===== src/rtl/hesap_denetleyici.sv =====
// Sequencing controller for the calculator datapath: dispatches one request to one of seven
// operation units, waits for its done flag (with timeout) and returns the captured result.
module hesap_denetleyici #(
  parameter int ZAMAN_ASIMI = 64,
  parameter int SAYAC_GEN   = 8
) (
  input  logic         clk,
  input  logic         rst,
  input  logic         baslat,
  input  logic [31:0]  sayi1,
  input  logic [31:0]  sayi2,
  input  logic [2:0]   tur,
  output logic [31:0]  birim_sayi1,
  output logic [31:0]  birim_sayi2,
  output logic [6:0]   birim_baslat,
  input  logic [6:0]   birim_hazir,
  input  logic [6:0]   birim_gecerli,
  input  logic [6:0]   birim_tasma,
  input  logic [447:0] birim_sonuc,
  output logic         mesgul,
  output logic [63:0]  sonuc,
  output logic         hazir,
  output logic         gecerli,
  output logic         tasma,
  output logic         zaman_asimi
);

  typedef enum logic [1:0] {BOS, YUKLE, BEKLE, BITTI} durum_t;

  localparam logic [SAYAC_GEN-1:0] SON_SAYAC = SAYAC_GEN'(ZAMAN_ASIMI - 1);

  durum_t               durum, durum_d;
  logic [2:0]           tur_q, tur_d;
  logic [SAYAC_GEN-1:0] sayac, sayac_d;
  logic [31:0]          birim_sayi1_d, birim_sayi2_d;
  logic [6:0]           birim_baslat_d;
  logic [63:0]          sonuc_d;
  logic                 mesgul_d, hazir_d, gecerli_d, tasma_d, zaman_asimi_d;

  logic                 sec_hazir, sec_gecerli, sec_tasma;
  logic [63:0]          sec_sonuc;

  // Only the dispatched unit's flags are ever looked at.
  always_comb begin
    sec_hazir   = 1'b0;
    sec_gecerli = 1'b0;
    sec_tasma   = 1'b0;
    sec_sonuc   = '0;
    for (int k = 0; k < 7; k++) begin
      if (tur_q == 3'(k)) begin
        sec_hazir   = birim_hazir[k];
        sec_gecerli = birim_gecerli[k];
        sec_tasma   = birim_tasma[k];
        sec_sonuc   = birim_sonuc[64*k +: 64];
      end
    end
  end

  always_comb begin
    durum_d        = durum;
    tur_d          = tur_q;
    sayac_d        = sayac;
    birim_sayi1_d  = birim_sayi1;
    birim_sayi2_d  = birim_sayi2;
    birim_baslat_d = '0;
    sonuc_d        = sonuc;
    mesgul_d       = mesgul;
    hazir_d        = 1'b0;
    gecerli_d      = gecerli;
    tasma_d        = tasma;
    zaman_asimi_d  = zaman_asimi;

    case (durum)
      BOS: begin
        if (baslat) begin
          mesgul_d      = 1'b1;
          sonuc_d       = sonuc;
          gecerli_d     = 1'b0;
          tasma_d       = 1'b0;
          zaman_asimi_d = 1'b0;
          if (tur != 3'b111) begin
            tur_d         = tur;
            birim_sayi1_d = sayi1;
            birim_sayi2_d = sayi2;
            for (int k = 0; k < 7; k++) birim_baslat_d[k] = (tur == 3'(k));
            durum_d       = YUKLE;
          end else begin
            sonuc_d = '0;
            hazir_d = 1'b1;
            durum_d = BITTI;
          end
        end
      end
      YUKLE: begin
        sayac_d = '0;
        durum_d = BEKLE;
      end
      BEKLE: begin
        // A done flag on the last allowed cycle still beats the timeout.
        if (sec_hazir) begin
          sonuc_d   = sec_sonuc;
          gecerli_d = sec_gecerli;
          tasma_d   = sec_tasma;
          hazir_d   = 1'b1;
          durum_d   = BITTI;
        end else if (sayac == SON_SAYAC) begin
          sonuc_d       = '0;
          gecerli_d     = 1'b0;
          tasma_d       = 1'b0;
          zaman_asimi_d = 1'b1;
          hazir_d       = 1'b1;
          durum_d       = BITTI;
        end else begin
          sayac_d = sayac + 1'b1;
        end
      end
      BITTI: begin
        mesgul_d = 1'b0;
        durum_d  = BOS;
      end
      default: durum_d = BOS;
    endcase
  end

  always_ff @(posedge clk) begin
    if (rst) begin
      durum        <= BOS;
      tur_q        <= '0;
      sayac        <= '0;
      birim_sayi1  <= '0;
      birim_sayi2  <= '0;
      birim_baslat <= '0;
      sonuc        <= '0;
      mesgul       <= 1'b0;
      hazir        <= 1'b0;
      gecerli      <= 1'b0;
      tasma        <= 1'b0;
      zaman_asimi  <= 1'b0;
    end else begin
      durum        <= durum_d;
      tur_q        <= tur_d;
      sayac        <= sayac_d;
      birim_sayi1  <= birim_sayi1_d;
      birim_sayi2  <= birim_sayi2_d;
      birim_baslat <= birim_baslat_d;
      sonuc        <= sonuc_d;
      mesgul       <= mesgul_d;
      hazir        <= hazir_d;
      gecerli      <= gecerli_d;
      tasma        <= tasma_d;
      zaman_asimi  <= zaman_asimi_d;
    end
  end

endmodule


===== config.mk =====
export PLATFORM = ihp-sg13g2
export DESIGN_NAME = hesap_denetleyici
export DESIGN_NICKNAME = d
export VERILOG_FILES = /design/src/rtl/hesap_denetleyici.sv
export SDC_FILE = /design/constraint.sdc
export NUM_CORES = 1
export LEC_CHECK = 0
export BUFFER_PORTS_ARGS = -buffer_cell sg13g2_buf_4
export CORE_MARGIN = 18
export CORE_UTILIZATION = 40
export CTS_CLUSTER_DIAMETER = 150
export DETAILED_ROUTE_END_ITERATION = 8
export GPL_ROUTABILITY_DRIVEN = 1
export PLACE_DENSITY_LB_ADDON = 0.25
export SLEW_MARGIN = 15
export SYNTH_ARGS = -nofsm -noshare
export SYNTH_HDL_FRONTEND = slang
export SYNTH_SLANG_ARGS = --single-unit

===== constraint.sdc =====
create_clock -name clk -period 3.8 [get_ports clk]
set_clock_uncertainty 0.15 [all_clocks]
set_input_delay 0.19 -clock clk [delete_from_list [all_inputs] [get_ports clk]]
set_output_delay 0.19 -clock clk [all_outputs]
set_load 0.005 [all_outputs]

======== Yosys cells after proc, flatten, opt, wreduce, memory -nomap -nowiden ========
Index checks and enable logic that the tools add are counted.
operators by class
  mux-type cells .......................... 57
  bitwise operators ....................... 3
  eq/ne operators ......................... 23
  add/subtract/negate cells ............... 1
  reductions and logical operators ........ 14
operator list
  cell                                                 count
  2-to-1 mux 64 bit                                    11
  one-hot mux 64 bit (2 select lines)                  1
  2-to-1 mux 1 bit                                     32
  equality test 3 bit, second input constant           6
  2-to-1 mux 8 bit                                     2
  one-hot mux 8 bit (2 select lines)                   1
  equality test 3 x 2 -> 1 bit, second input constant  4
  inequality test 2 bit, second input constant         5
  one-hot mux 1 bit (2 select lines)                   5
  AND reduction 3 bit                                  3
  adder 8 x 1 -> 8 bit, second input constant          1
  equality test 8 x 6 -> 1 bit, second input constant  1
  2-to-1 mux 2 bit                                     4
  one-hot mux 2 bit (4 select lines)                   1
  AND reduction 4 bit                                  2
  equality test 3 x 1 -> 1 bit, second input constant  2
  logical NOT 3 bit                                    2
  inequality test 3 bit, second input constant         2
  nonzero test 2 bit                                   3
  equality test 2 bit, second input constant           2
  AND reduction 2 bit                                  2
  OR reduction 4 bit                                   1
  NOT 1 bit                                            3
  equality test 2 x 1 -> 1 bit, second input constant  1
  logical NOT 2 bit                                    1
word-level totals
  input port bits ......................... 539
  bits in registers ....................... 153
  word-level logic and storage cells ...... 110
  output and inout bits ................... 140

======== Depth between registers and ports, before layout ========
Gate-level depths: netlist of run 1.
  word-level depth ........................ 10
  depth in mapped cells ................... 10
  depth with buffers taken out ............ 6

======== Worst setup path after synthesis of run 1 ========
OpenSTA, ideal clock, no wires.
  path type ............................... reg-to-reg
  start ................................... register tur_q[1]
  end ..................................... register sonuc[36]
  stages on the path, launching flop included .. 11
  data required time ...................... 3.531 ns
  library setup time ...................... 0.119 ns
  data arrival time ....................... 1.173 ns
  period minus slack after synthesis ...... 1.442 ns
  buffers on the path ..................... 4
  slack ................................... 2.358 ns
  path through ............................ dfrbpq_1 > buf_8 > mux4_1 > and2_1 > a21oi_2 > or3_1 > buf_2 > buf_16 > buf_2 > a21oi_1 > a21o_1
on the way
  longest elaborated chain between the ends .. 10
  elaborated cells between the ends (all ways) .. 25
  classes of those cells .................. 7 x eq/ne; 16 x mux; 2 x reduce/logical
ends and longest elaborated chain
  element                                                                               line  text
  start, declared                                                                       33    logic [2:0] tur_q, tur_d;
  start signal, assigned                                                                141   tur_q <= tur_d;
  logical NOT 3 bit                                                                     50    if (tur_q == 3'(k)) begin
  2-to-1 mux 1 bit or 2-to-1 mux 64 bit (tied branches) (7 in a row)                    50
  inequality test 3 bit (no line) or 2-to-1 mux 64 bit (tied branches)                  --
  AND reduction 4 bit (no line) or one-hot mux 64 bit (2 select lines) (tied branches)  --
  end signal, assigned                                                                  146   sonuc <= sonuc_d;
  end, declared                                                                         21    output logic [63:0] sonuc,
Several ways; a longest one is shown, not always the timed one.
A chain may end at the register's enable or synchronous reset.

======== Worst setup path in the final report of run 1 ========
  start ................................... register tur_q[1]
  end ..................................... register sonuc[7]
Same word-level chain as after synthesis.

==> results of run 1 <==
[report_power, final]
part | internal (W) | switching, W
Clock | 0.00125 | 0.000584
Sequential | 0.00231 | 0.0000396
Combinational | 0.000682 | 0.000488
Total | 0.00424 | 0.00111
[cells by family (layout without fill, tap and decap cells)]
kind of cell | count (synthesis) | in the layout | share of synthesized area
AOI/OAI and AO/OA | 313 | 313 | 0.1884
buffers and inverters | 124 | 993 | 0.07655
DFF | 153 | 153 | 0.4118
muxes | 123 | 123 | 0.1621
other | 1 | 153 | 0.0003987
and+or+nand+nor | 358 | 358 | 0.1608
[cell type report]
| cell class | instances | area, um2 | share of cell area |
|---|---|---|---|
| flip-flops and latches | 153 | 7495 | 0.2329 |
| repair buffers | 923 | 12650 | 0.3931 |
| clock inverters | 7 | 38.10 | 0.001184 |
| multi-input cells | 794 | 9310 | 0.2892 |
| tie cells | 153 | 1110 | 0.03450 |
| clock buffers | 49 | 1504 | 0.04673 |
| inverters | 14 | 76.20 | 0.002368 |
[state kept, by name, summed over array words and instances, names as in the netlist]
name / flops
gecerli: 1
zaman_asimi: 1
sayac: 8
durum: 2
mesgul: 1
birim_sayi2: 32
birim_baslat: 7
tur_q: 3
tasma: 1
sonuc: 64
hazir: 1
birim_sayi1: 32
[metal layers]
metal / vias up / track usage / wire (um) / share of wire
Metal4: 3 / 0.01725 / 5079 / 0.065
Metal2: 5922 / 0.3831 / 38070 / 0.49
Metal1: 5951 / - / - / -
Metal3: 529 / 0.2564 / 35010 / 0.45
Metal5: - / 0 / 16 / 0.00020
[cell usage in the layout, fill, tap and decap left out, drive strengths merged]
master / synthesis / routed
and3: 2 / 2
nand2: 145 / 145
nand3b: 1 / 1
or3: 2 / 2
nand2b: 1 / 1
nor2: 78 / 78
a22oi: 70 / 70
mux4: 36 / 36
nor3: 44 / 44
o21ai: 12 / 12
nand4: 2 / 2
tiehi: 1 / 153
dfrbpq: 153 / 153
mux2: 87 / 87
a21oi: 125 / 125
and2: 16 / 16
nor4: 7 / 7
a221oi: 39 / 39
buf: 110 / 858
dlygate4sd3: 0 / 114
a21o: 67 / 67
and4: 3 / 3
nand3: 18 / 18
or2: 28 / 28
inv: 14 / 21
nor2b: 11 / 11
[worst min path at each step]
stage                                  end  cells after the start
6_report            sonuc[56]$_SDFFE_PP0P_                      4
5_1_grt             sonuc[56]$_SDFFE_PP0P_                      4
4_1_cts             sonuc[56]$_SDFFE_PP0P_                      4
3_5_place_dp   birim_sayi1[3]$_SDFFE_PP0P_                      2
3_3_place_gp   birim_sayi1[3]$_SDFFE_PP0P_                      2
2_1_floorplan     zaman_asimi$_SDFFE_PP0P_                      2
[through the flow]
stage	setup WS, ns	hold WS [ns]	total power [W]
finish	1.127	0.02020	0.005353
global route	0.9690	0.005404	0.005515
CTS	1.149	0.00005246	0.005330
detailed placement	1.124	0.1419	0.003424
global placement	1.302	0.1374	0.003409
floorplan	2.358	0.1348	0.002887
[worst min-delay path, stage by stage]
cell and delay (ns):
buf_4 0.06, a221oi_1 0.11, nor3_1 0.07, a21o_1 0.08
==> results.json, run 1 <==
{
  "outcome": "complete, but fails checks",
  "violations": "fanout limit",
  "place_congestion": 0.6716,
  "finalHoldViolCount": 0,
  "final_cells": 2093,
  "place_inst": 1923,
  "max_freq_mhz": 374.1,
  "ios": 679,
  "synth_area_um2": 18210,
  "post-route-min-period_ns": 2.673,
  "placed_area_um2": 28780,
  "post_drt_wl_per_cell_um": 37.35,
  "cp.depth": 11,
  "drive_gt1_frac": 0.3545,
  "clock-root-buffer": "buf_8",
  "clkSinkCount": 153,
  "worst_slew_pin_slew_ns": 0.4059,
  "startpoint": "tur_q[1]$_SDFFE_PP0P_",
  "relSlewSlack": 0.8381,
  "ys.flop_type": "dfrbpq_1",
  "fin_crit_sh": 0.7035,
  "synthTopCellsByArea": "dfrbpq_1 41%, mux2_1 8.7%, mux4_1 7.5%",
  "num_vias": 12410,
  "hold_path.class": "input port to register",
  "synth_area_per_cell_um2": 16.98,
  "cp_slowest_cell": "mux4_1",
  "drt-total-wl_mm": 78.17,
  "tap_cells": 0,
  "via_per_inst": 5.927,
  "ctsResizeCount": 0,
  "fillCellCount": 2006,
  "die_w_um": 249.3,
  "worstHoldStart": "birim_sonuc[376]",
  "rows": 56,
  "worstPathMaxFanout": 8,
  "clockBufferDepth": 3,
  "rsz0062_at_grt": "no",
  "ant_nets": 0,
  "ys_ff_latch": 153,
  "yosysTopAreaCell": "dfrbpq_1",
  "core_area_um2": 45010,
  "nNetsFinal": 2627,
  "drv_fanout": 1,
  "timing.rr.start": "tur_q[1]$_SDFFE_PP0P_",
  "die_height_um": 249.3,
  "cts_max_level": 5,
  "yosys-top-cells-count": "153 x dfrbpq_1, 144 x nand2_1, 123 x a21oi_1, 87 x mux2_1, 77 x nor2_1",
  "grt_max_degree": 17,
  "finalSetupViolCount": 0,
  "grt_pass1_wl_mm": 109.2,
  "grt_pass1_vias": 12850,
  "r2r_slack_ns": 1.13,
  "port_buffers": 678,
  "synthDistinctLibCells": 35,
  "worstPathCellList": "buf_1 > buf_1 > buf_1 > buf_1 > buf_1 > buf_1 > buf_1 > mux4_1 > nor2_1 > nor3_1 > a21o_1",
  "r2r.worst_path.cells": 11,
  "timing.rr.end": "sonuc[7]$_SDFFE_PP0P_",
  "antenna_found_initial": 0,
  "drc": 0,
  "leakage_nw": 1132,
  "hpwl_mm": 65.27,
  "numCtsBuffers": 49,
  "postCtsHoldBufs": 113,
  "antenna_cells": 0,
  "synth.top_cell.area_share": 0.4118,
  "start_util": 0.4045,
  "track_usage": 0.1605,
  "ir_drop_mv": 11.05,
  "first_pass_iters": 4,
  "required_ns": 3.90,
  "cpPeakStageDelay_ns": 0.29,
  "clkTransAtPathRegs_ns": 0.03,
  "yosysSeqAreaShare": 0.4118,
  "synth_cells": 1072,
  "fin_tns_setup_ns": 0,
  "final_area_um2": 32190,
  "cp.arrival_ns": 2.78,
  "die_area_um2": 62170,
  "grt_overflow": 0,
  "drt-initial-drc-count": 922,
  "post-cts-setup-buffer-count": 0,
  "tritoncts": "done",
  "start_kind": "register",
  "cp_num_buf_inv": 7,
  "yosysMostFrequentCell": "dfrbpq_1",
  "crit_path_frequent_cell": "buf_1",
  "ys_warn_count": 1,
  "drv_slew": 0,
  "cp-endpoint": "sonuc[7]$_SDFFE_PP0P_",
  "clock_latency_ns": 0.37,
  "utilization": 0.7151,
  "worstSetupPathType": "register to register",
  "p_per_area_nw_per_um2": 166.3,
  "cp_top_family": "buffers and inverters",
  "cap_violations": 0,
  "crit_path_end_kind": "register",
  "syn_to_final_growth_pct": 76.80
}
No activity file was read; power rests on OpenSTA's default activity.
==> run 2: changes to the inputs <==
Clock period 3.8 ns to 2.7 ns, I/O delays scaled along.
==> run 2 against run 1 <==
Compared with the run above:
- the run still ends with fanout limit unresolved
- global-route usage fell by 0.34 points
- sequential cell count did not move
- critical path depth unchanged
- cell area up 1.6%
- count of clock-buffer cells in the layout unchanged
- power rose by 40%
- die area is the same
==> results.json, run 2 (synthesized netlist as in run 1, its figures left out) <==
{
  "fillCellCount": 1954,
  "startpoint": "tur_q[1]$_SDFFE_PP0P_",
  "first_pass_iters": 5,
  "hold_slack_ns": 0.01381,
  "grt_use_metal2": 0.3808,
  "wl_metal4_mm": 3.846,
  "final_cell_mix": "678 x buf_4, 153 x dfrbpq_1, 153 x tiehi",
  "finalHoldViolCount": 0,
  "drt-total-wl_mm": 76.67,
  "worstPathCellList": "buf_2 > buf_1 > buf_1 > buf_1 > buf_1 > mux2_1 > a22oi_1 > or2_2 > a21oi_1 > dlygate4sd3_1 > a21o_1",
  "final_common_cell": "buf_4",
  "ios": 679,
  "cts_max_level": 5,
  "cp_top_family": "buffers and inverters",
  "rsz0062_at_grt": "no",
  "timing.rr.end": "sonuc[49]$_SDFFE_PP0P_",
  "outcome": "complete, but fails checks",
  "ir_drop_mv": 6.189,
  "grt_max_degree": 17,
  "clock_latency_ns": 0.36,
  "cp_slowest_cell": "dlygate4sd3_1",
  "violations": "fanout limit",
  "power_frac_seq": 0.439,
  "clock-root-buffer": "buf_8",
  "top_register": "sonuc",
  "post-cts-setup-buffer-count": 0,
  "place_congestion": 0.6781,
  "clkSinkCount": 153,
  "cp.depth": 11,
  "core_area_um2": 45010,
  "drc": 0,
  "relSlewSlack": 0.8291,
  "drt-initial-drc-count": 851,
  "num_vias": 12530,
  "worstSetupPathType": "register to register",
  "reg.largest.list": "sonuc (64), birim_sayi1 (32), birim_sayi2 (32)",
  "hpwl_mm": 64.10,
  "ant_nets": 0,
  "metal4_usage": 0.01031,
  "r2r_slack_ns": 0.17,
  "crit_path_frequent_cell": "buf_1",
  "post-place-ws_ns": 0.4849,
  "start_kind": "register",
  "nNetsFinal": 2660,
  "cp_num_buf_inv": 6,
  "cpPeakStageDelay_ns": 0.40,
  "final_cells": 2126,
  "clockBufferDepth": 3,
  "rows": 56,
  "r2r.worst_path.cells": 11,
  "port_buffers": 678,
  "finalSetupViolCount": 0,
  "worstPathMaxFanout": 8,
  "post_drt_wl_per_cell_um": 36.06,
  "clkTransAtPathRegs_ns": 0.03,
  "power_frac_comb": 0.222,
  "die_area_um2": 62170,
  "track_usage": 0.1572,
  "via_per_inst": 5.892,
  "syn_to_final_growth_pct": 79.65,
  "swShare": 0.2022,
  "worst_slew_pin_slew_ns": 0.4286,
  "hold_path.class": "input port to register",
  "tap_cells": 0,
  "metal2Wirelength_mm": 38.30,
  "cp-endpoint": "sonuc[49]$_SDFFE_PP0P_",
  "grtUsagemetal3": 0.2518,
  "antenna_cells": 0,
  "die_w_um": 249.3,
  "tritoncts": "done",
  "leakage_nw": 1118,
  "grt_overflow": 0,
  "drv_fanout": 1,
  "required_ns": 2.80,
  "die_height_um": 249.3,
  "cp.arrival_ns": 2.63,
  "pwr-share-clk": 0.339,
  "timing.rr.start": "tur_q[1]$_SDFFE_PP0P_",
  "max_freq_mhz": 395.7,
  "grt_pass1_wl_mm": 107.5,
  "fin_tns_setup_ns": 0,
  "drive_gt1_frac": 0.3509,
  "top_usage_layer": "Metal2",
  "grt_pass1_vias": 12870,
  "finalWorstSetupSlack_ns": 0.1730,
  "numCtsBuffers": 49,
  "antenna_found_initial": 0,
  "crit_path_end_kind": "register",
  "intPower_w": 0.005995,
  "post-route-min-period_ns": 2.527,
  "largest_reg_flops": 64,
  "place_inst": 1926,
  "fin_crit_sh": 0.9359,
  "min_path_cells": 5,
  "drv_slew": 0,
  "start_util": 0.4045,
  "p_per_area_nw_per_um2": 229.8,
  "wl_metal3_mm": 34.45,
  "switchingPower_w": 0.001520,
  "cap_violations": 0
}
-- run 2: changes by cell type in the layout (fill, tap and decap cells not counted) --
cell,change
buf_1,-1
buf_2,+4
dlygate4sd3_1,+30
-- run 2: final cells by class --
cell class                      count  area [um2]  share of cell area
Clock buffer                       49        1504             0.04599
Clock inverter                      7       38.10            0.001165
Inverter                           14       76.20            0.002330
Multi-Input combinational cell    794        9310              0.2846
Sequential cell                   153        7495              0.2292
Tie cell                          153        1110             0.03395
Timing Repair Buffer              956       13170              0.4027
-- run 2: power groups by stage --
stage               Sequential (W)  Clock (W)  Combinational (W)
global placement           0.00332          0            0.00147
finish                     0.00330    0.00255            0.00166
floorplan                  0.00331          0           0.000755
CTS                        0.00330    0.00258            0.00164
global route               0.00331    0.00269            0.00178
detailed placement         0.00332          0            0.00149
-- run 2: how the worst min path moves through the flow --
stage / endpoint / start
3_3_place_gp: birim_sayi1[1]$_SDFFE_PP0P_ / birim_sayi1[1]$_SDFFE_PP0P_
2_1_floorplan: birim_sayi1[0]$_SDFFE_PP0P_ / sayi1[0]
4_1_cts: tasma$_SDFFE_PP0P_ / birim_tasma[1]
6_report: tasma$_SDFFE_PP0P_ / birim_tasma[1]
5_1_grt: tasma$_SDFFE_PP0P_ / birim_tasma[1]
3_5_place_dp: birim_sayi1[2]$_SDFFE_PP0P_ / birim_sayi1[2]$_SDFFE_PP0P_
-- run 2: what timing repair did --
action,CTS,global route
resized for setup,0,0
hold endpoints to repair,143,0
hold buffers,144,0
-- run 2: worst min-delay path: stages --
cell	delay (ns)
buf_4	0.06
a22oi_1	0.07
or2_1	0.07
a21oi_1	0.08
a21o_1	0.08
-- run 2: per-stage QoR --
stage | area (um2) | util | power, W
after floorplan | 19310 | - | 0.004063
after global placement | 28810 | 0.6401 | 0.004794
after detailed placement | 28810 | 0.6401 | 0.004813
after CTS | 32710 | 0.7266 | 0.007516
after global routing | 32710 | 0.7266 | 0.007772
final | 32710 | 0.7266 | 0.007516
-- run 2: metal layers --
metal	vias up	part of all wire
Metal4	4	0.050
Metal5	-	0.00089
Metal1	6013	-
Metal3	513	0.45
Metal2	5996	0.50
==> run 3: changes to the inputs <==
Settings changed: CORE_MARGIN 18 to 20.
==> run 3 against run 2 <==
Compared with the run above:
- the run still ends with fanout limit unresolved
- global-route usage grew 0.23 points
- clock power is essentially flat
- non-clock buffer count is 8 lower
- largest cell class unchanged
==> results.json, run 3 (synthesized netlist as in run 1, its figures left out) <==
{
  "final_cell_mix": "678 x buf_4, 153 x dfrbpq_1, 153 x tiehi",
  "core_area_um2": 44310,
  "grt_pass1_wl_mm": 112.4,
  "pwr-share-clk": 0.340,
  "fin_crit_sh": 0.9248,
  "drt-initial-drc-count": 839,
  "numCtsBuffers": 49,
  "ant_nets": 0,
  "die_w_um": 253.3,
  "clkSinkCount": 153,
  "max_freq_mhz": 400.5,
  "worst_slew_pin_slew_ns": 0.4420,
  "min_path_cells": 4,
  "drc": 0,
  "drive_gt1_frac": 0.3508,
  "ir_drop_mv": 4.132,
  "final_common_cell": "buf_4",
  "multiInputGateArea_um2": 9310,
  "hold_path.class": "input port to register",
  "drt-total-wl_mm": 80.37,
  "placed_area_um2": 28820,
  "timing.rr.start": "tur_q[0]$_SDFFE_PP0P_",
  "cap_violations": 0,
  "syn_to_final_growth_pct": 78.80,
  "tritoncts": "done",
  "finalPower_w": 0.007555,
  "nNetsFinal": 2652,
  "start_kind": "register",
  "relSlewSlack": 0.8237,
  "clock-root-buffer": "buf_8",
  "clkTransAtPathRegs_ns": 0.03,
  "rows": 55,
  "leakage_nw": 1079,
  "post_drt_wl_per_cell_um": 37.95,
  "fin_tns_setup_ns": 0,
  "start_util": 0.4109,
  "cp.arrival_ns": 2.60,
  "reg.largest.list": "sonuc (64), birim_sayi1 (32), birim_sayi2 (32)",
  "grt_overflow": 0,
  "intPower_w": 0.005991,
  "rsz0062_at_grt": "no",
  "timing.rr.end": "sonuc[2]$_SDFFE_PP0P_",
  "finalSetupViolCount": 0,
  "die_area_um2": 64180,
  "clockBufferDepth": 3,
  "ios": 679,
  "finalHoldViolCount": 0,
  "regArea_um2": 7495,
  "worstSetupPathType": "register to register",
  "place_congestion": 0.6873,
  "post-route-min-period_ns": 2.497,
  "r2r_slack_ns": 0.20,
  "top_register": "sonuc",
  "finalWorstSetupSlack_ns": 0.2029,
  "num_vias": 12560,
  "first_pass_iters": 5,
  "final_area_um2": 32550,
  "crit_path_end_kind": "register",
  "port_buffers": 678,
  "post-place-ws_ns": 0.5962,
  "power_frac_comb": 0.223,
  "fillCellCount": 1893,
  "via_per_inst": 5.930,
  "violations": "fanout limit",
  "ctsResizeCount": 0,
  "outcome": "complete, but fails checks",
  "tap_cells": 0,
  "startpoint": "tur_q[0]$_SDFFE_PP0P_",
  "drv_fanout": 1,
  "die_height_um": 253.3,
  "utilization": 0.7347,
  "largest_reg_flops": 64,
  "grt_max_degree": 17,
  "switchingPower_w": 0.001562,
  "track_usage": 0.1594,
  "clock_latency_ns": 0.37,
  "grt_pass1_vias": 12980,
  "worstPathMaxFanout": 7,
  "cts_max_level": 5,
  "drv_slew": 0,
  "hpwl_mm": 65.70,
  "cp-endpoint": "sonuc[2]$_SDFFE_PP0P_",
  "power_frac_seq": 0.437,
  "required_ns": 2.80,
  "r2r.worst_path.cells": 9,
  "antenna_cells": 0,
  "antenna_found_initial": 0,
  "swShare": 0.2068,
  "p_per_area_nw_per_um2": 232.1
}
[run 3: cell count changes in the layout (fill, tap and decap cells not counted)]
cell           before  now
buf_1             130  135
dlygate4sd3_1     144  134
buf_2               4    1
[run 3: repair_timing]
item,CTS,global route
endpoints found under the hold margin,142,0
hold buffers,134,0
setup buffers,0,0
[run 3: how the worst min path moves through the flow]
stage	startpoint	endpoint
2_1_floorplan	sayi1[0]	birim_sayi1[0]$_SDFFE_PP0P_
3_3_place_gp	birim_sayi2[16]$_SDFFE_PP0P_	birim_sayi2[16]$_SDFFE_PP0P_
3_5_place_dp	birim_sayi2[29]$_SDFFE_PP0P_	birim_sayi2[29]$_SDFFE_PP0P_
4_1_cts	birim_sonuc[79]	sonuc[15]$_SDFFE_PP0P_
5_1_grt	birim_sonuc[334]	sonuc[14]$_SDFFE_PP0P_
6_report	birim_sonuc[334]	sonuc[14]$_SDFFE_PP0P_
[run 3: cell type report]
type / instances / share of cell area
clock inverters: 7 / 0.001171
multi-input cells: 794 / 0.2860
repair buffers: 948 / 0.3999
clock buffers: 49 / 0.04621
tie cells: 153 / 0.03411
inverters: 14 / 0.002341
flip-flops and latches: 153 / 0.2303
[run 3: per-stage QoR]
stage / hold WS, ns / std cells
floorplan: 0.09076 / 1224
global placement: 0.1378 / 1928
detailed placement: 0.1441 / 1928
CTS: 0.001501 / 2118
global route: 0.004037 / 2118
finish: 0.008082 / 2118
[run 3: power groups by stage]
stage	sequential [W]	clock, W	combinational, W
3_5_place_dp	0.00333	0	0.00150
4_1_cts	0.00330	0.00258	0.00164
5_1_grt	0.00331	0.00269	0.00179
2_1_floorplan	0.00331	0	0.000755
6_report	0.00330	0.00257	0.00169
3_3_place_gp	0.00332	0	0.00148
[run 3: per-layer routing]
layer   GRT usage  routed length [um]  up-vias  part of all wire
Metal5          0                  61        -           0.00076
Metal4    0.01142                4379        9             0.054
Metal3     0.2607               36750      512              0.46
Metal2     0.3791               39180     6039              0.49
Metal1          -                   -     6000                 -
[run 3: worst max-delay path, stage by stage, from the launching register on]
cell and delay, ns:
dfrbpq_1 0.24, buf_1 0.20, nor2b_1 0.40, and2_1 0.29, a22oi_1 0.10, dlygate4sd3_1 0.41, nand3_1 0.05, dlygate4sd3_1 0.37
nor2b_1 0.10, a21o_1 0.08
